--- src/rtl/control_pipeline_if.sv ---
// Handshake bundle between the ID-stage control unit/datapath and control_pipeline.
// The master side drives decoded ID controls plus the EX branch outcome; the slave side returns per-stage controls.
interface control_pipeline_if #(
  parameter int REG_AW    = 5,
  parameter int ALUCTRL_W = 3,
  parameter int CNT_W     = 32
);
  logic                 ValidD, RegWriteD, ALUSrcD, MemWriteD, ResultSrcD, BranchD;
  logic [ALUCTRL_W-1:0] ALUControlD;
  logic [REG_AW-1:0]    Rs1D, Rs2D, RdD;
  logic                 PCSrcE;

  logic                 RegWriteE, ALUSrcE, MemWriteE, ResultSrcE, BranchE, ValidE;
  logic [ALUCTRL_W-1:0] ALUControlE;
  logic [REG_AW-1:0]    Rs1E, Rs2E, RdE;
  logic                 RegWriteM, MemWriteM, ResultSrcM, ValidM;
  logic [REG_AW-1:0]    RdM;
  logic                 RegWriteW, ResultSrcW, ValidW;
  logic [REG_AW-1:0]    RdW;
  logic                 StallF, StallD, FlushD;
  logic [1:0]           ForwardAE, ForwardBE;
  logic [CNT_W-1:0]     InstRet;

  modport master (
    output ValidD, RegWriteD, ALUSrcD, MemWriteD, ResultSrcD, BranchD, ALUControlD,
           Rs1D, Rs2D, RdD, PCSrcE,
    input  RegWriteE, ALUSrcE, MemWriteE, ResultSrcE, BranchE, ALUControlE, Rs1E, Rs2E, RdE,
           ValidE, RegWriteM, MemWriteM, ResultSrcM, RdM, ValidM, RegWriteW, ResultSrcW, RdW,
           ValidW, StallF, StallD, FlushD, ForwardAE, ForwardBE, InstRet
  );

  modport slave (
    input  ValidD, RegWriteD, ALUSrcD, MemWriteD, ResultSrcD, BranchD, ALUControlD,
           Rs1D, Rs2D, RdD, PCSrcE,
    output RegWriteE, ALUSrcE, MemWriteE, ResultSrcE, BranchE, ALUControlE, Rs1E, Rs2E, RdE,
           ValidE, RegWriteM, MemWriteM, ResultSrcM, RdM, ValidM, RegWriteW, ResultSrcW, RdW,
           ValidW, StallF, StallD, FlushD, ForwardAE, ForwardBE, InstRet
  );
endinterface

--- src/rtl/control_pipeline.sv ---
// ID/EX, EX/MEM, MEM/WB control registers with load-use stall, bubble insertion,
// EX forwarding selects and a retired-instruction counter.
module control_pipeline #(
  parameter int REG_AW    = 5,
  parameter int ALUCTRL_W = 3,
  parameter int CNT_W     = 32
) (
  input  logic          clk,
  input  logic          rst,
  control_pipeline_if.slave bus
);
  typedef struct packed {
    logic                 reg_write;
    logic                 alu_src;
    logic                 mem_write;
    logic                 result_src;
    logic                 branch;
    logic [ALUCTRL_W-1:0] alu_ctrl;
    logic [REG_AW-1:0]    rs1;
    logic [REG_AW-1:0]    rs2;
    logic [REG_AW-1:0]    rd;
  } ex_t;

  ex_t               ex_d, ex_q;
  logic [3:1]        vld_pipe;  // [1]=E, [2]=M, [3]=W
  logic              reg_write_m, mem_write_m, result_src_m;
  logic [REG_AW-1:0] rd_m;
  logic              reg_write_w, result_src_w;
  logic [REG_AW-1:0] rd_w;
  logic [CNT_W-1:0]  inst_ret;
  logic              lu, flush_e;

  assign lu = vld_pipe[1] & ex_q.result_src & (ex_q.rd != '0) &
              ((ex_q.rd == bus.Rs1D) | (ex_q.rd == bus.Rs2D)) & bus.ValidD;
  assign flush_e = lu | bus.PCSrcE;

  // A bubble and a reset leave ID/EX in the same all-zero state.
  always_comb begin
    ex_d = '0;
    if (bus.ValidD && !flush_e)
      ex_d = '{reg_write: bus.RegWriteD, alu_src: bus.ALUSrcD, mem_write: bus.MemWriteD,
               result_src: bus.ResultSrcD, branch: bus.BranchD, alu_ctrl: bus.ALUControlD,
               rs1: bus.Rs1D, rs2: bus.Rs2D, rd: bus.RdD};
  end

  always_ff @(posedge clk) begin
    if (rst) begin
      ex_q         <= '0;
      vld_pipe     <= '0;
      reg_write_m  <= 1'b0;
      mem_write_m  <= 1'b0;
      result_src_m <= 1'b0;
      rd_m         <= '0;
      reg_write_w  <= 1'b0;
      result_src_w <= 1'b0;
      rd_w         <= '0;
      inst_ret     <= '0;
    end else begin
      ex_q         <= ex_d;
      vld_pipe     <= {vld_pipe[2:1], bus.ValidD & ~flush_e};
      reg_write_m  <= ex_q.reg_write;
      mem_write_m  <= ex_q.mem_write;
      result_src_m <= ex_q.result_src;
      rd_m         <= ex_q.rd;
      reg_write_w  <= reg_write_m;
      result_src_w <= result_src_m;
      rd_w         <= rd_m;
      if (vld_pipe[3]) inst_ret <= inst_ret + CNT_W'(1);
    end
  end

  function automatic logic [1:0] fwd_sel(input logic [REG_AW-1:0] src);
    if (vld_pipe[2] && reg_write_m && rd_m != '0 && rd_m == src) return 2'b10;
    if (vld_pipe[3] && reg_write_w && rd_w != '0 && rd_w == src) return 2'b01;
    return 2'b00;
  endfunction

  assign bus.ForwardAE = vld_pipe[1] ? fwd_sel(ex_q.rs1) : 2'b00;
  assign bus.ForwardBE = vld_pipe[1] ? fwd_sel(ex_q.rs2) : 2'b00;

  assign bus.StallF      = lu;
  assign bus.StallD      = lu;
  assign bus.FlushD      = bus.PCSrcE;
  assign bus.RegWriteE   = ex_q.reg_write;
  assign bus.ALUSrcE     = ex_q.alu_src;
  assign bus.MemWriteE   = ex_q.mem_write;
  assign bus.ResultSrcE  = ex_q.result_src;
  assign bus.BranchE     = ex_q.branch;
  assign bus.ALUControlE = ex_q.alu_ctrl;
  assign bus.Rs1E        = ex_q.rs1;
  assign bus.Rs2E        = ex_q.rs2;
  assign bus.RdE         = ex_q.rd;
  assign bus.ValidE      = vld_pipe[1];
  assign bus.RegWriteM   = reg_write_m;
  assign bus.MemWriteM   = mem_write_m;
  assign bus.ResultSrcM  = result_src_m;
  assign bus.RdM         = rd_m;
  assign bus.ValidM      = vld_pipe[2];
  assign bus.RegWriteW   = reg_write_w;
  assign bus.ResultSrcW  = result_src_w;
  assign bus.RdW         = rd_w;
  assign bus.ValidW      = vld_pipe[3];
  assign bus.InstRet     = inst_ret;
endmodule
--- src/flat_wrapper.sv ---
// flat-port wrapper written by rule: the top's interface ports become plain ports
module control_pipeline_flat 
#(
  parameter int REG_AW    = 5,
  parameter int ALUCTRL_W = 3,
  parameter int CNT_W     = 32
)
  (clk, rst, bus_ValidD, bus_RegWriteD, bus_ALUSrcD, bus_MemWriteD, bus_ResultSrcD, bus_BranchD, bus_ALUControlD, bus_Rs1D, bus_Rs2D, bus_RdD, bus_PCSrcE, bus_RegWriteE, bus_ALUSrcE, bus_MemWriteE, bus_ResultSrcE, bus_BranchE, bus_ALUControlE, bus_Rs1E, bus_Rs2E, bus_RdE, bus_ValidE, bus_RegWriteM, bus_MemWriteM, bus_ResultSrcM, bus_RdM, bus_ValidM, bus_RegWriteW, bus_ResultSrcW, bus_RdW, bus_ValidW, bus_StallF, bus_StallD, bus_FlushD, bus_ForwardAE, bus_ForwardBE, bus_InstRet);
  control_pipeline_if #(.REG_AW(REG_AW), .ALUCTRL_W(ALUCTRL_W), .CNT_W(CNT_W)) bus_i ();
  input  logic clk;
  input  logic rst;
  input wire logic [$bits(bus_i.ValidD)-1:0] bus_ValidD;
  input wire logic [$bits(bus_i.RegWriteD)-1:0] bus_RegWriteD;
  input wire logic [$bits(bus_i.ALUSrcD)-1:0] bus_ALUSrcD;
  input wire logic [$bits(bus_i.MemWriteD)-1:0] bus_MemWriteD;
  input wire logic [$bits(bus_i.ResultSrcD)-1:0] bus_ResultSrcD;
  input wire logic [$bits(bus_i.BranchD)-1:0] bus_BranchD;
  input wire logic [$bits(bus_i.ALUControlD)-1:0] bus_ALUControlD;
  input wire logic [$bits(bus_i.Rs1D)-1:0] bus_Rs1D;
  input wire logic [$bits(bus_i.Rs2D)-1:0] bus_Rs2D;
  input wire logic [$bits(bus_i.RdD)-1:0] bus_RdD;
  input wire logic [$bits(bus_i.PCSrcE)-1:0] bus_PCSrcE;
  output wire logic [$bits(bus_i.RegWriteE)-1:0] bus_RegWriteE;
  output wire logic [$bits(bus_i.ALUSrcE)-1:0] bus_ALUSrcE;
  output wire logic [$bits(bus_i.MemWriteE)-1:0] bus_MemWriteE;
  output wire logic [$bits(bus_i.ResultSrcE)-1:0] bus_ResultSrcE;
  output wire logic [$bits(bus_i.BranchE)-1:0] bus_BranchE;
  output wire logic [$bits(bus_i.ALUControlE)-1:0] bus_ALUControlE;
  output wire logic [$bits(bus_i.Rs1E)-1:0] bus_Rs1E;
  output wire logic [$bits(bus_i.Rs2E)-1:0] bus_Rs2E;
  output wire logic [$bits(bus_i.RdE)-1:0] bus_RdE;
  output wire logic [$bits(bus_i.ValidE)-1:0] bus_ValidE;
  output wire logic [$bits(bus_i.RegWriteM)-1:0] bus_RegWriteM;
  output wire logic [$bits(bus_i.MemWriteM)-1:0] bus_MemWriteM;
  output wire logic [$bits(bus_i.ResultSrcM)-1:0] bus_ResultSrcM;
  output wire logic [$bits(bus_i.RdM)-1:0] bus_RdM;
  output wire logic [$bits(bus_i.ValidM)-1:0] bus_ValidM;
  output wire logic [$bits(bus_i.RegWriteW)-1:0] bus_RegWriteW;
  output wire logic [$bits(bus_i.ResultSrcW)-1:0] bus_ResultSrcW;
  output wire logic [$bits(bus_i.RdW)-1:0] bus_RdW;
  output wire logic [$bits(bus_i.ValidW)-1:0] bus_ValidW;
  output wire logic [$bits(bus_i.StallF)-1:0] bus_StallF;
  output wire logic [$bits(bus_i.StallD)-1:0] bus_StallD;
  output wire logic [$bits(bus_i.FlushD)-1:0] bus_FlushD;
  output wire logic [$bits(bus_i.ForwardAE)-1:0] bus_ForwardAE;
  output wire logic [$bits(bus_i.ForwardBE)-1:0] bus_ForwardBE;
  output wire logic [$bits(bus_i.InstRet)-1:0] bus_InstRet;
  assign bus_i.ValidD = bus_ValidD;
  assign bus_i.RegWriteD = bus_RegWriteD;
  assign bus_i.ALUSrcD = bus_ALUSrcD;
  assign bus_i.MemWriteD = bus_MemWriteD;
  assign bus_i.ResultSrcD = bus_ResultSrcD;
  assign bus_i.BranchD = bus_BranchD;
  assign bus_i.ALUControlD = bus_ALUControlD;
  assign bus_i.Rs1D = bus_Rs1D;
  assign bus_i.Rs2D = bus_Rs2D;
  assign bus_i.RdD = bus_RdD;
  assign bus_i.PCSrcE = bus_PCSrcE;
  assign bus_RegWriteE = bus_i.RegWriteE;
  assign bus_ALUSrcE = bus_i.ALUSrcE;
  assign bus_MemWriteE = bus_i.MemWriteE;
  assign bus_ResultSrcE = bus_i.ResultSrcE;
  assign bus_BranchE = bus_i.BranchE;
  assign bus_ALUControlE = bus_i.ALUControlE;
  assign bus_Rs1E = bus_i.Rs1E;
  assign bus_Rs2E = bus_i.Rs2E;
  assign bus_RdE = bus_i.RdE;
  assign bus_ValidE = bus_i.ValidE;
  assign bus_RegWriteM = bus_i.RegWriteM;
  assign bus_MemWriteM = bus_i.MemWriteM;
  assign bus_ResultSrcM = bus_i.ResultSrcM;
  assign bus_RdM = bus_i.RdM;
  assign bus_ValidM = bus_i.ValidM;
  assign bus_RegWriteW = bus_i.RegWriteW;
  assign bus_ResultSrcW = bus_i.ResultSrcW;
  assign bus_RdW = bus_i.RdW;
  assign bus_ValidW = bus_i.ValidW;
  assign bus_StallF = bus_i.StallF;
  assign bus_StallD = bus_i.StallD;
  assign bus_FlushD = bus_i.FlushD;
  assign bus_ForwardAE = bus_i.ForwardAE;
  assign bus_ForwardBE = bus_i.ForwardBE;
  assign bus_InstRet = bus_i.InstRet;
  control_pipeline #(.REG_AW(REG_AW), .ALUCTRL_W(ALUCTRL_W), .CNT_W(CNT_W)) u_core (.clk(clk), .rst(rst), .bus(bus_i));
endmodule
--- config.mk ---
export PLATFORM = ihp-sg13g2
export DESIGN_NAME = control_pipeline_flat
export DESIGN_NICKNAME = d
export VERILOG_FILES = /design/src/rtl/control_pipeline_if.sv /design/src/rtl/control_pipeline.sv /design/src/flat_wrapper.sv
export SDC_FILE = /design/constraint.sdc
export NUM_CORES = 1
export LEC_CHECK = 0
export BUFFER_PORTS_ARGS = -buffer_cell sg13g2_buf_2
export CAP_MARGIN = 20
export CORE_MARGIN = 20
export CORE_UTILIZATION = 56
export CTS_CLUSTER_SIZE = 8
export DETAILED_ROUTE_END_ITERATION = 12
export GPL_TIMING_DRIVEN = 0
export PLACE_DENSITY_LB_ADDON = 0.12
export SYNTH_ARGS = -nofsm -noshare
export SYNTH_HDL_FRONTEND = slang
export SYNTH_SLANG_ARGS = --single-unit
--- constraint.sdc ---
create_clock -name clk -period 2.8 [get_ports clk]
set_input_delay 0.56 -clock clk [delete_from_list [all_inputs] [get_ports clk]]
set_output_delay 0.56 -clock clk [all_outputs]
set_load 0.02 [all_outputs]
==> Word level (Yosys, flattened, before mapping) <==
Cells that the tools add are included.
{ "word_totals": {"register_bits": 73, "elab_cells": 64, "in_bits": 27} }
{ "classes": {"eq_ne": 6, "add_sub_neg": 1, "n_reduce_logical": 14, "n_bitwise": 9, "n_mux": 16} }
{ "ops": {"columns": ["op", "count"], "rows": [
  ["adder 32 x 1 -> 32 bit (second input constant)", 1],
  ["equality test 5 bit", 6],
  ["2-to-1 mux 2 bit", 10],
  ["nonzero test 5 bit", 3],
  ["logical AND 1 bit", 9],
  ["2-to-1 mux 1 bit", 6],
  ["AND 1 bit", 5],
  ["NOT 1 bit", 2],
  ["OR 1 bit", 2],
  ["OR reduction 2 bit", 1],
  ["zero test 1 bit", 1]
]} }

==> Longest topological paths before layout <==
Gate-level depths: netlist (run 1).
{ "depth": {"word_depth": 9, "depth_mapped": 7, "mapped_depth_nobuf": 5} }

==> Worst setup path before layout (run 1) <==
No wires, ideal clock.
{ "synth_timing": {"path_type": "input port to output port", "startpoint": "in bus_Rs1D[0]", "endpoint": "out bus_StallF", "stages": 5, "arrival_time_ps": 1196, "setup_slack_ps": 1044, "t_required_ps": 2240, "path_buffers": 1, "cell_sequence": "xor2_1 > nor3_1 > a22oi_1 > nor2_1 > buf_1"} }
{ "synth_via": {"elab_chain_len": 4} }
{ "synth_rtl": {"columns": ["element", "line_no", "rtl"], "rows": [
  ["start: declaration", "flat_wrapper.sv:19", "input wire logic [$bits(bus_i.Rs1D)-1:0] bus_Rs1D;"],
  ["equality test 5 bit", "control_pipeline.sv:34", "((ex_q.rd == bus.Rs1D) | (ex_q.rd == bus.Rs2D)) & bus.ValidD;"],
  ["OR 1 bit", "control_pipeline.sv:34", null],
  ["AND 1 bit", "control_pipeline.sv:33", "assign lu = vld_pipe[1] & ex_q.result_src & (ex_q.rd != '0) &"],
  ["AND 1 bit", "control_pipeline.sv:34", null],
  ["end: declaration", "flat_wrapper.sv:42", "output wire logic [$bits(bus_i.StallF)-1:0] bus_StallF;"]
]} }
No other way between the ends.

==> Worst setup path in the final report (run 1) <==
{ "layout_timing": {"startpoint": "reg u_core.rd_m[4] (netlist: u_core.bus.RdM[4])", "endpoint": "out bus_ForwardAE[1]"} }
{ "layout_via": {"elab_chain_len": 6, "elab_cells_between_ends": 7, "cone_classes": "1 x eq/ne; 3 x mux; 3 x reduce/logical"} }
{ "layout_rtl": {"columns": ["element", "line_no", "rtl"], "rows": [
  ["start: declaration", "control_pipeline.sv:27", "logic [REG_AW-1:0] rd_m;"],
  ["start signal: assignment", "control_pipeline.sv:64", "rd_m <= ex_q.rd;"],
  ["nonzero test 5 bit", "control_pipeline.sv:73", "if (vld_pipe[2] && reg_write_m && rd_m != '0 && rd_m == src) return 2'b10;"],
  ["logical AND 1 bit", "control_pipeline.sv:73", null],
  ["logical AND 1 bit *", "control_pipeline.sv:73", null],
  ["2-to-1 mux 1 bit *", "control_pipeline.sv:73", null],
  ["2-to-1 mux 2 bit *", "control_pipeline.sv:74", "if (vld_pipe[3] && reg_write_w && rd_w != '0 && rd_w == src) return 2'b01;"],
  ["2-to-1 mux 2 bit *", "control_pipeline.sv:78", "assign bus.ForwardAE = vld_pipe[1] ? fwd_sel(ex_q.rs1) : 2'b00;"],
  ["end: declaration", "flat_wrapper.sv:45", "output wire logic [$bits(bus_i.ForwardAE)-1:0] bus_ForwardAE;"]
]} }
Every way passes the cells marked *; elsewhere a longest branch is shown, timed or not.

==> results, run 1 <==
- The run finished, with violations left.
- The checks that failed: fanout limit.
- For this run, design rule violations remaining after detail routing come to 0.
- For the finished layout, the period the worst path requires is 1.89 ns.
- Summed over all layers, the routed wires come to 12300 µm.
- The cell with the most instances after synthesis is sg13g2_dfrbpq_1.
- Summing all non-filler instances in the final layout gives an area of 8050 µm².
- CTS built an H-tree with a depth of 4.
- Summing all multi-input logic gate instances after layout gives 2220 µm².
- The violation count after the first detailed-route iteration is 222.
- The initial antenna violation count is 0.
- In the global route stage, overall resource usage came out at 0.0822.
- The via density per instance is just under 5.
- The number of global-route vias before repair was around 2800.
- The number of max-slew violations in the final report is 0.
- The number of hold buffers added after CTS was 0.
- In the final timing run, aggregate negative setup slack is 0 ns.
- Post-CTS repair changed the size of 0 cells.
- After synthesis, the netlist uses 26 different library cells.
- The final period utilization is 0.674.
- The largest total area in the synthesized netlist belongs to sg13g2_dfrbpq_1.
- The core region is between 10000 and 15000 µm².
- The number of placed instances with taps included is 513.
- Registers take 3580 µm².
- The x dimension of the die is between 100 and 150 µm.
- The worst hold path belongs to the class reg2reg.
- The count of non-filler cells in the finished layout is 537.
- The proportion of netlist area held by the largest area contributor is 0.588.
- The number of buffer cells added on primary ports is 105.
- The xor and xnor fraction of the mapped netlist area is 0.146.
- The final clock skew is 0.00425 ns.
- Max-cap violations in this run came to 0.
- Along the worst hold path, the cell count comes to 1.
- Once the clock tree was built, the setup fixing pass inserted 0 buffers.
- In this run the worst path has a maximum fanout of 5.
- The area added between synthesis and finish is 32.4%.
- Final hold analysis gives a worst-case slack of 0.274 ns.
- At the worst endpoint, the required time is 2.24 ns.
- The complex-gate fraction of the synthesized area was 0.00776.
- The cell-internal power is ~1900 µW.
- The number of top-level pins is 107.
- The most used flip-flop cell after synthesis is sg13g2_dfrbpq_1.
- For this run, the register share of the synthesized area comes to 0.588.
- The TritonCTS clock tree is done.
- The die covers 20800 µm².
- The clock-pin slew of the registers on the worst-case setup and hold paths is 0.03 ns.
- IR analysis of the VDD net gives a maximum drop of 3.33 mV.
- The detail route stage leaves a number of antenna-violating nets equal to 0.
- In the final layout, the share of cells above drive strength 1 is 0.236.
- The clock net in this run drives a total of 73 sinks.
- The number of max-fanout violations in the final report came to 1.
- The remaining global-route overflow is 0.
- After detailed routing, the average wire length per cell comes to 22.8 µm.
- Setup repair after global routing left no endpoint under its margin.
- The mux contribution to synthesized area is 0.
- The worst setup path is launched from a register.
- The worst setup path is captured at a primary output.
- Data on the critical path arrives at its endpoint at around 1.3 ns.
- The switching power is 325 µW.
- The count of antenna diodes in the layout is 0.
- The power density normalized to cell area is 276 nW/µm².
- The number of buffers created by CTS is 17.
- The largest family of logic cells by synthesized area is simple AND/OR/NAND/NOR gates.
- For this run, the top clock speed supported by timing is ~0.53 GHz.
- Measured along the y axis, the die boundary spans 144 µm.
- The count of fill cells added during filler insertion is 421.
- The starting utilization of the core area is 0.597.
- In the synthesized netlist, the number of instances is ~330.
- Ranked by total cell area, the synthesized netlist is headed by sg13g2_dfrbpq_1 (59%), sg13g2_xor2_1 (9.3%), sg13g2_nor2_1 (7.0%).
- The cell area that synthesis handed to floorplanning was 6080 µm².
- The fraction of power spent switching nets is 0.146.
- The proportion of power drawn by combinational gates is 0.036.
- The total number of nets in the final design is between 500 and 600.
- The post-route core utilization is 0.790.
- The slew of the pin with the lowest slew margin is 0.351 ns.
- Of the total synthesized cell area, the portion taken by AND, OR, NAND and NOR gates is 0.211.
- The setup-violating endpoint count in the final report is 0.
- The number of iterations in the first detailed-routing pass is 4.
- The number of tap instances is 0.
- The type of the setup path with the least slack is reg2out.
- The count of final hold-check violations was 0.
- The total of flip-flops plus latches after synthesis is between 70 and 80.
- Detailed routing inserted a total of about 2600 vias.
- The initialized floorplan defines 26 standard-cell rows.
- The clock power share is 0.318.
- A synthesized cell averages roughly 19 µm².
- The clock latency reported for the late side of the worst-skew pair is around 0.33 ns.
- The clock tree root buffer cell is sg13g2_buf_4.
- For this run, the number of Yosys warnings is 1.
- The wire length of the first global-routing pass is 18900 µm.
- The maximum root-to-sink buffer count is 2.
- The worst slew margin relative to its limit is 0.860.
- The largest net degree at the start of global routing is 17.
- In this run the cell area measured after placement is 7620 µm².
- The HPWL after detailed placement is 9940 µm.
- Of the total power, registers draw 0.646.
- The count of cells along the worst register-to-register path is 7.
- The routability-driven placement congestion ratio is about 0.57.
- The static leakage power is 0.183 µW.
- The commonest cells after synthesis are sg13g2_dfrbpq_1 (73), sg13g2_nor2_1 (59), sg13g2_xor2_1 (39).
layer usage:
| metal | wire (µm) | share of wire | GRT usage |
|---|---|---|---|
| Metal5 | 0 | 0 | 0 |
| Metal4 | 262 | 0.021 | 0 |
| Metal3 | 5490 | 0.45 | 0.129 |
| Metal2 | 6500 | 0.53 | 0.210 |
flip-flops by register name (all words and copies together), names as in the netlist, 3 cells and up:
register                flops
u_core.bus.ALUControlE      3
u_core.bus.RdE              5
u_core.bus.RdM              5
u_core.bus.Rs2E             5
u_core.vld_pipe             3
u_core.bus.Rs1E             5
u_core.bus.InstRet         32
u_core.bus.RdW              5
layout make-up:
type                            count  area share
Sequential cell                    73       0.444
Clock buffer                       17      0.0487
Buffer                             14      0.0156
Timing Repair Buffer              114       0.126
Clock inverter                      7     0.00473
Inverter                           28      0.0189
Multi-Input combinational cell    211       0.275
Tie cell                           73      0.0658
metrics by stage:
| step | setup WS (ns) | power [µW] |
|---|---|---|
| after floorplan | 1.04 | 1490 |
| after global placement | 0.969 | 1520 |
| after detailed placement | 0.941 | 1530 |
| after CTS | 0.900 | 2230 |
| after global routing | 0.816 | 2280 |
| final | 0.914 | 2220 |
cell families after synthesis:
family,Yosys count
and+or+nand+nor,145
DFF,73
xor gates and xnor gates,61
buffers and inverters,42
AOI/OAI and AO/OA,5
other,1
placed cells by master, fill, tap and decap left out, types with 2 or more instances in the layout:
| cell type | instances |
|---|---|
| sg13g2_nor2b_1 | 18 |
| sg13g2_nor4_1 | 11 |
| sg13g2_buf_1 | 21 |
| sg13g2_buf_2 | 105 |
| sg13g2_nand2_1 | 9 |
| sg13g2_and3_1 | 2 |
| sg13g2_a21oi_1 | 2 |
| sg13g2_nand4_1 | 17 |
| sg13g2_xor2_1 | 39 |
| sg13g2_inv_1 | 35 |
| sg13g2_nand3_1 | 14 |
| sg13g2_and2_1 | 5 |
| sg13g2_nor3_1 | 3 |
| sg13g2_nor2_1 | 59 |
| sg13g2_o21ai_1 | 2 |
| sg13g2_buf_4 | 2 |
| sg13g2_tiehi | 73 |
| sg13g2_buf_8 | 17 |
| sg13g2_nand2b_1 | 2 |
| sg13g2_dfrbpq_1 | 73 |
| sg13g2_xnor2_1 | 22 |
path summary, 6_finish.rpt:
check | startpoint | end | slack, ns
max | u_core.bus.RdM[4] | bus_ForwardAE[1] | 0.91
max reg2reg | u_core.bus.InstRet[4] | u_core.bus.InstRet[26] | 1.17
min reg2reg | u_core.bus.RegWriteE | u_core.bus.RegWriteM | 0.27
min | u_core.bus.RegWriteE | u_core.bus.RegWriteM | 0.27
critical path, stage by stage (launching register included):
cell	delay, ns
sg13g2_dfrbpq_1	0.25
sg13g2_nor4_1	0.08
sg13g2_nand2b_1	0.05
sg13g2_nand3_1	0.13
sg13g2_nor4_1	0.25
sg13g2_and2_1	0.14
sg13g2_buf_2	0.10
power by group through the flow:
stage | Clock, µW | Sequential, µW | Combinational (µW)
2_1_floorplan | 0 | 1450 | 38.0
3_3_place_gp | 0 | 1450 | 73.7
3_5_place_dp | 0 | 1450 | 78.4
4_1_cts | 720 | 1430 | 79.0
5_1_grt | 757 | 1430 | 89.4
6_report | 706 | 1430 | 80.5
No activity file was read; power rests on OpenSTA's default activity.
==> run 2, diff against run 1 <==
--- a/config.mk
+++ b/config.mk
@@ -5,10 +5,11 @@
 export SDC_FILE = /design/constraint.sdc
 export NUM_CORES = 1
 export LEC_CHECK = 0
+export ABC_AREA = 1
 export BUFFER_PORTS_ARGS = -buffer_cell sg13g2_buf_2
 export CAP_MARGIN = 20
 export CORE_MARGIN = 20
-export CORE_UTILIZATION = 56
+export CORE_UTILIZATION = 52
 export CTS_CLUSTER_SIZE = 8
 export DETAILED_ROUTE_END_ITERATION = 12
 export GPL_TIMING_DRIVEN = 0
==> constraint.sdc (replaced) <==
create_clock -name clk -period 1.9 [get_ports clk]
set_input_delay 0.38 -clock clk [delete_from_list [all_inputs] [get_ports clk]]
set_output_delay 0.38 -clock clk [all_outputs]
set_load 0.02 [all_outputs]
==> run 2 against run 1 <==
Net effect: the flow finishes with violations (fanout limit, setup timing); worst setup slack worse by 1.0 ns; sequential cell count unchanged; register-to-register slack worse by 1.3 ns; combinational power grew 57%; global-route usage grew 0.83 points; critical path depth increased by 12; design area grew 8.0%; utilization rose by 0.55 points; routed wire length up 22%; first-iteration DRC count is 5.9% lower; non-clock buffer count grew 77; critical path type is now reg2reg.
==> results, run 2 <==
- In the layout the commonest cells are sg13g2_buf_2 (112), sg13g2_buf_1 (92), sg13g2_tiehi (73).
- Across the run, the number of max-cap violations was 0.
- In the finished design, the share of the clock period the worst path needs comes to 1.05.
- The number of max-slew violations in the final report was 0.
- The type of the setup path with the least slack is reg2reg.
- The count of antenna diodes in the layout is 0.
- STA puts the critical path data required time at 2.09 ns.
- The clock power share is 0.320.
- The cell-internal power is 2800 µW.
- Headroom to the max-slew limit came out at 0.881.
- The instance area after placement is between 7000 and 8000 µm².
- The violation count after the first detailed-route iteration is 209.
- At the placement stage, the worst setup path has a slack of -0.353 ns.
- The biggest cell delay along the critical path is between 0.2 and 0.25 ns.
- Of all cell types, the one taking the most synthesized area is sg13g2_dfrbpq_1.
- The synthesized area per cell is 17.1 µm².
- The register with the most flip-flops in the layout has 32 of them.
- The cell type of the slowest stage on the worst timing path is sg13g2_dfrbpq_2.
- The most frequently used flop master after synthesis is sg13g2_dfrbpq_1.
- In this run the most critical hold path is launched from bus_RdD[2].
- Routability-driven placement finished with a final weighted congestion of 0.584.
- The area added between synthesis and finish is 45.1%.
- At the pin with the least slew margin, the transition time is 0.298 ns.
- Summed over all nets, wire length on Metal4 after detailed routing comes to 812 µm.
- The count of final hold-check violations came to 0.
- Using the TritonRoute via totals, the vias-per-cell ratio works out to 5.07.
- The detailed router put a total of ~7800 µm of wire on Metal2.
- The clock period minus final worst setup slack is approximately 2 ns.
- The proportion of layout cells with a drive suffix above 1 is 0.257.
- With fillers left out, the area of the finished cells amounts to 8690 µm².
- Of all nets on the critical path, the largest fanout is 4.
- The critical path goes through nand2_2 -> inv_1 -> nand4_1 -> nor3_2 -> buf_2 -> nand3_1 -> buf_2 -> nor3_2 -> nand3_1 -> nor3_2 -> buf_1 -> buf_2 -> inv_2 -> nor2_2 -> inv_2 -> nor2b_2 -> nor2_1 -> nor3_1.
- The starting utilization of the core area is 0.548.
- Dividing the detail-routed wire length by the instance count gives between 20 and 25 µm.
- The clock tree root buffer cell is sg13g2_buf_4.
- The clock-pin slew of the registers on the worst-case setup and hold paths is 0.03 ns.
- The routed length on Metal3 is 6330 µm.
- For this run, the number of Yosys warnings is 1.
- Setup repair after global routing could not meet its margin everywhere.
- The register share of total power is 0.642.
- The full die area is roughly 22000 µm².
- Pin placement for this block handled roughly 110 I/O pins.
- The final clock skew is 0.00417 ns.
- The H-tree depth reported by CTS is 4.
- The core region area is roughly 11000 µm².
- In this run the critical register-to-register path is launched from u_core.bus.InstRet[3].
- For this run, design rule violations remaining after detail routing come to 0.
- Buffers inserted during clock tree synthesis total 17.
- The largest net degree at the start of global routing is 17.
- The maximum root-to-sink buffer count is 2.
- The kind of start point of the critical path is a register.
- The flow ran to the end, but the final reports show violations.
- The clock latency reported for the late side of the worst-skew pair is between 0.3 and 0.4 ns.
- In this run the register-to-register setup slack is -0.09 ns.
- For this design the ratio of total power to cell area is 379 nW/µm².
- The TritonCTS clock tree is done.
- Once detail routing completed, the nets flagged for antenna violations numbered 0.
- The highest ir drop seen on vdd is 4.90 mV.
- The count of clock tree sinks is 73.
- The commonest cells after synthesis are sg13g2_dfrbpq_1 (73), sg13g2_nor2_1 (62), sg13g2_inv_1 (49).
- The net count of the finished layout is 664.
- The routed via count is 3258.
- The smallest setup slack after layout is -0.0921 ns.
- Hold timing on the final database bottoms out at a slack of 0.201 ns.
- Summing every instance area after synthesis gives about 6000 µm².
- The library cell used most frequently in the layout, excluding fill and tap cells, is sg13g2_buf_2.
- The number of global-route vias before repair was roughly 3300.
- The final reports fail on fanout limit, setup timing.
- Of the total power, the share spent switching nets is 0.150.
- Synthesis produced 350 cells.
- Across the placement rows, the number of tap cells is 0.
- The worst setup path startpoint is u_core.bus.InstRet[3].
- The total of flip-flops plus latches after synthesis is 73.
- The x dimension of the die is 147 µm.
- Static timing analysis puts the maximum clock frequency at 0.502 GHz.
- In this run the critical register-to-register path is captured at u_core.bus.InstRet[23].
- The setup TNS after final layout is -0.437 ns.
- The share of total power dissipated in combinational logic is 0.038.
- For this run, the detailed router's first-pass iteration total came to 4.
- The worst hold path belongs to the class in2reg.
- The initial antenna violation count is 0.
- In this run, distinct cell masters in the synthesized netlist total 24.
- For this run the aggregate overflow at the end of global routing stands at 0.
- The static leakage power is 0.197 µW.
- For the worst flop-to-flop path, the logic depth is 18.
- The worst setup path is captured at a register.
- Input and output buffers added on the ports amount to about 110.
- In this run the core area contains 27 standard-cell rows.
- In the post-synthesis netlist, the cell with the most instances is sg13g2_dfrbpq_1.
- The hold-critical path depth is 2.
- The die boundary height is roughly 150 µm.
- The path with the worst hold slack has its endpoint at u_core.bus.RdE[2].
- The setup-violating endpoint count in the final report is 8.
- The switching power is 494 µW.
- The wire length of the first global-routing pass is between 20000 and 25000 µm.
- The number of max-fanout violations in the final report came to 1.
- STA puts the critical path data arrival time at about 2.2 ns.
- Of the post-synthesis cell area, the dominant cell type holds 0.597.
- Across every metal layer, demand over resource in global routing totals 0.0905.
- For this run, the register share of the synthesized area comes to 0.597.
- Summed over all nets, the half-perimeter wirelength after detailed placement is 10200 µm.
- The final wirelength is 15000 µm.
- In the post-synthesis netlist, the biggest area contributors are sg13g2_dfrbpq_1 (60%), sg13g2_nor2_1 (7.5%), sg13g2_nor3_1 (4.8%).
-- run 2: changes by cell type after synthesis, moves of 6 or more --
cell,delta
sg13g2_nor2b_1,+11
sg13g2_xor2_1,-20
sg13g2_inv_1,+21
sg13g2_nor3_1,+29
sg13g2_xnor2_1,-16
sg13g2_nand4_1,-6
-- run 2: cells by family after synthesis --
logic type | Yosys count | share of synthesized area
buf+inv | 58 | 0.0554
compound gates | 14 | 0.0233
other cells | 1 | 0.00121
flops | 73 | 0.597
xor+xnor | 25 | 0.0606
simple gates | 179 | 0.262
-- run 2: area by class of cell --
class | count | area [µm²]
Timing Repair Buffer | 196 | 1640
Inverter | 49 | 276
Clock buffer | 17 | 392
Clock inverter | 7 | 38.1
Sequential cell | 73 | 3590
Multi-Input combinational cell | 218 | 2160
Tie cell | 73 | 530
Fill cell | 449 | 2240
Buffer | 9 | 65.3
-- run 2: routing by layer --
| layer | part of all wire | global-route usage | vias up |
|---|---|---|---|
| Metal4 | 0.054 | 0.00471 | 0 |
| Metal2 | 0.52 | 0.233 | 1430 |
| Metal3 | 0.42 | 0.137 | 148 |
| Metal5 | 0 | 0 | - |
| Metal1 | - | - | 1680 |
-- run 2: how the worst max path moves through the flow --
stage	to	slack [ns]	cells after the start
after floorplan	u_core.bus.InstRet[28]	0.05	13
after global placement	u_core.bus.InstRet[29]	-0.19	12
after detailed placement	u_core.bus.InstRet[29]	-0.35	12
after CTS	u_core.bus.InstRet[27]	-0.04	13
after global routing	u_core.bus.InstRet[27]	-0.24	15
final	u_core.bus.InstRet[23]	-0.09	18
-- run 2: what timing repair did --
item                                   in CTS  in global routing
resized for setup                           8                 29
setup endpoints to repair                  10                 22
hold buffers                                0                  0
endpoints found under the hold margin       0                  0
pin swaps                                  13                 17
setup buffers                              68                 42
-- run 2: per-stage QoR --
stage	utilization	total power [µW]	instances
2_1_floorplan	-	2200	422
3_3_place_gp	0.683	2250	527
3_5_place_dp	0.688	2250	534
4_1_cts	0.774	3310	625
5_1_grt	0.795	3380	642
6_report	0.795	3290	642
-- run 2: power groups by stage --
stage | Sequential [µW] | Clock (µW) | Combinational (µW)
floorplan | 2140 | 0 | 61.0
global placement | 2130 | 0 | 115
detailed placement | 2130 | 0 | 121
CTS | 2110 | 1070 | 122
global route | 2110 | 1120 | 140
finish | 2110 | 1050 | 126
-- run 2: worst max-delay path: cells and delay by family, from the launching register on --
| kind | cells | cell delay [ns] |
|---|---|---|
| buf+inv | 7 | 0.53 |
| flops | 1 | 0.21 |
| simple gates | 11 | 1.11 |
==> run 3, diff against run 2 <==
--- a/config.mk
+++ b/config.mk
@@ -5,7 +5,6 @@
 export SDC_FILE = /design/constraint.sdc
 export NUM_CORES = 1
 export LEC_CHECK = 0
-export ABC_AREA = 1
 export BUFFER_PORTS_ARGS = -buffer_cell sg13g2_buf_2
 export CAP_MARGIN = 20
 export CORE_MARGIN = 20
==> run 3 against run 2 <==
Net effect: the run ends with fanout limit unresolved; largest cell class unchanged; sequential share of layout area rose by 3.1 points; critical path type is now reg2out; routed wire length fell by 17%; sequential cell count did not move; utilization fell by 6.2 points; register-to-register slack improved by 0.34 ns; global-route usage fell by 1.1 points; clock skew fell by 0.0010 ns; design area fell by 7.4%.
==> results, run 3 (synthesis gave the netlist of run 1 again) <==
- Global routing finished with a remaining overflow of 0.
- Buffers placed on the I/O ports in this run total 105.
- Once detailed placement completed, the half-perimeter wirelength came to 10200 µm.
- Before antenna repair, the detailed router went through 4 iterations.
- Dividing the final minimum period by the clock period gives 0.967.
- Clock tree synthesis inserted a total of 17 buffers.
- The total number of cells along the worst setup path is 6.
- The count of nets left with antenna violations once routing finished came out at 0.
- The core region is 11000 µm².
- The library cell appearing most often on the critical path is sg13g2_nor4_1.
- The largest driver fanout on the critical path is 5.
- In this run the critical register-to-register path is captured at u_core.bus.InstRet[26].
- The clock period minus final worst setup slack is 1.84 ns.
- Detailed routing placed a total of around 5500 µm of wire on Metal3.
- The worst-case IR drop observed on VDD is about 4.0 mV.
- The signal on the critical path passes through nor4_1 -> nand2b_1 -> nand3_1 -> nor4_1 -> and2_1 -> buf_2.
- The critical path capture point type is a primary output.
- After detailed routing, the total wire length is between 10000 and 15000 µm.
- The final reports fail on fanout limit.
- The total number of nets in the final design is 559.
- The worst path meets setup with between 0.06 and 0.07 ns of slack.
- In the final routing, the length of wire on Metal2 measures 6730 µm.
- The setup check on the worst reg-to-reg path leaves a slack of between 0.2 and 0.3 ns.
- The worst setup path is launched from a register.
- The finished cells cover 8050 µm².
- The routed layout has around 2600 vias.
- The count of final hold-check violations is 0.
- In the detailed route, the total length drawn on Metal4 is ~170 µm.
- The die covers 21900 µm².
- Setup violations remaining at the end of the flow were counted as 0.
- The count of fill cells added during filler insertion is just over 500.
- In this run the most critical hold path is launched from bus_MemWriteD.
- For this run, the top clock speed supported by timing is approximately 0.54 GHz.
- The library cell used most frequently in the layout, excluding fill and tap cells, is sg13g2_buf_2.
- Gates resized during post-CTS repair numbered 0.
- The setup TNS after final layout is 0 ns.
- In this run the deepest clock path goes through 2 buffers.
- The combined buffer and inverter count along the critical path is 1.
- Once placement finished, the instance area stood at 7620 µm².
- The biggest cell delay along the critical path is approximately 0.33 ns.
- For the pin with the worst max-slew slack, the measured transition is 0.333 ns.
- The die boundary height is 148 µm.
- The number of max-slew violations in the final report is 0.
- The initialized floorplan defines 27 standard-cell rows.
- Entering global routing, the biggest net connects 17 pins.
- The flow ran to the end, but the final reports show violations.
- Counting instances, the worst hold path has a depth of 3.
- The number of flip-flops under the largest register name is 32.
- The TritonCTS clock tree is done.
- Clock-pin slew was measured on the worst setup and hold paths at approximately 0.03 ns.
- The all-layer global routing usage is 0.0791.
- The first global-routing pass estimated 18800 µm of wire.
- The required time of the worst setup path is approximately 1.5 ns.
- The proportion of layout cells with a drive suffix above 1 is 0.236.
- The worst register-to-register path begins at u_core.bus.InstRet[4].
- During tapcell insertion the tool placed 0 well taps.
- The number of remaining DRC errors is 0.
- In this run the clock root is driven by a sg13g2_buf_4.
- Clock latency on the worst-skew pair, taken at its later pin, is 0.33 ns.
- The H-tree was split into 4 levels.
- The type of the worst min-delay path is in2reg.
- The static leakage power is 0.227 µW.
- The power density normalized to cell area is 407 nW/µm².
- For this design, the slowest cell found on the critical path is sg13g2_nor4_1.
- Routability-driven placement finished with a final weighted congestion of roughly 0.56.
- After clock tree synthesis, the flow added hold-fix buffers numbering 0.
- In the layout the commonest cells are sg13g2_buf_2 (105), sg13g2_dfrbpq_1 (73), sg13g2_tiehi (73).
- The detail-routed net length per standard cell is 23.1 µm.
- The first routing iteration left 168 violations.
- The count of cells along the worst register-to-register path is 7.
- The worst setup path is of the reg2out kind.
- The number of max-fanout violations in the final report was 1.
- The initial antenna violation count is 0.
- For this configuration, the core starts out at a cell density of 0.554.
- Before CTS, the worst setup slack after placement is 0.266 ns.
- In this run the count of I/O pins placed on the die edge is about 110.
- The area growth from synthesis to layout is 32.4%.
- The worst slew margin relative to its limit is 0.867.
- The x dimension of the die is approximately 150 µm.
- Buffers added to address setup during post-CTS repair amount to 0.
- The number of global-route vias before repair is between 2000 and 3000.
- Using the TritonRoute via totals, the vias-per-cell ratio works out to 4.87.
- The number of max-cap violations is 0.
- The worst-case hold path end point is u_core.bus.MemWriteE.
- The kind of cell with the highest combined delay on the critical path is simple AND/OR/NAND/NOR gates.
- The count of antenna diodes in the layout is 0.
- The arrival time of the worst setup path is roughly 1.5 ns.
- Setup repair after global routing left no endpoint under its margin.
- The clock drives 73 sinks.
- The final clock skew is approximately 0.0031 ns.
-- run 3: changes by cell type in the layout (fill, tap and decap cells not counted), moves of 7 or more --
cell,delta
sg13g2_buf_1,-71
sg13g2_nor3_1,-25
sg13g2_xor2_1,+20
sg13g2_inv_1,-16
sg13g2_xnor2_1,+16
sg13g2_nor2b_1,-10
sg13g2_nor2_2,-8
sg13g2_buf_2,-7
sg13g2_nor3_2,-7
-- run 3: per-layer routing --
metal | vias up | track usage | part of all wire
Metal1 | 1452 | - | -
Metal2 | 1120 | 0.204 | 0.54
Metal3 | 43 | 0.122 | 0.45
Metal4 | 0 | 0 | 0.014
Metal5 | - | 0 | 0
-- run 3: through the flow --
step | hold WS [ns] | power (µW) | util | cells
after floorplan | 0.320 | 2200 | - | 399
after global placement | 0.260 | 2240 | 0.688 | 504
after detailed placement | 0.272 | 2250 | 0.694 | 513
after CTS | 0.183 | 3300 | 0.733 | 537
after global routing | 0.170 | 3370 | 0.733 | 537
final | 0.195 | 3270 | 0.733 | 537
-- run 3: final cells by class --
cell class / count / area [µm²] / share of cell area
flip-flops and latches: 73 / 3580 / 0.444
multi-input cells: 211 / 2220 / 0.275
repair buffers: 114 / 1020 / 0.126
tie cells: 73 / 530 / 0.0658
clock buffers: 17 / 392 / 0.0487
inverters: 28 / 152 / 0.0189
plain buffers: 14 / 125 / 0.0156
clock inverters: 7 / 38.1 / 0.00473
-- run 3: how the worst max path moves through the flow --
stage / from / to / slack, ns
floorplan: bus_Rs1D[0] / bus_StallF / 0.50
finish: u_core.bus.RdM[0] / bus_ForwardAE[1] / 0.06
detailed placement: u_core.bus.InstRet[4] / u_core.bus.InstRet[26] / 0.27
CTS: u_core.bus.RdM[0] / bus_ForwardAE[1] / 0.08
global placement: bus_Rs1D[0] / bus_StallF / 0.42
global route: u_core.bus.RdM[0] / bus_ForwardAE[1] / 0.003
-- run 3: report_power, final --
part | internal [µW] | switching [µW]
registers | 2100 | 12.9
logic | 47.5 | 70.6
clock network | 644 | 398
-- run 3: worst register-to-register path, stage by stage (launching register included) --
cell and delay, ns:
sg13g2_dfrbpq_1 0.22, sg13g2_nand4_1 0.32, sg13g2_nor3_2 0.30, sg13g2_buf_8 0.14, sg13g2_buf_1 0.17, sg13g2_nand4_1 0.17, sg13g2_xor2_1 0.13, sg13g2_nor2_1 0.07
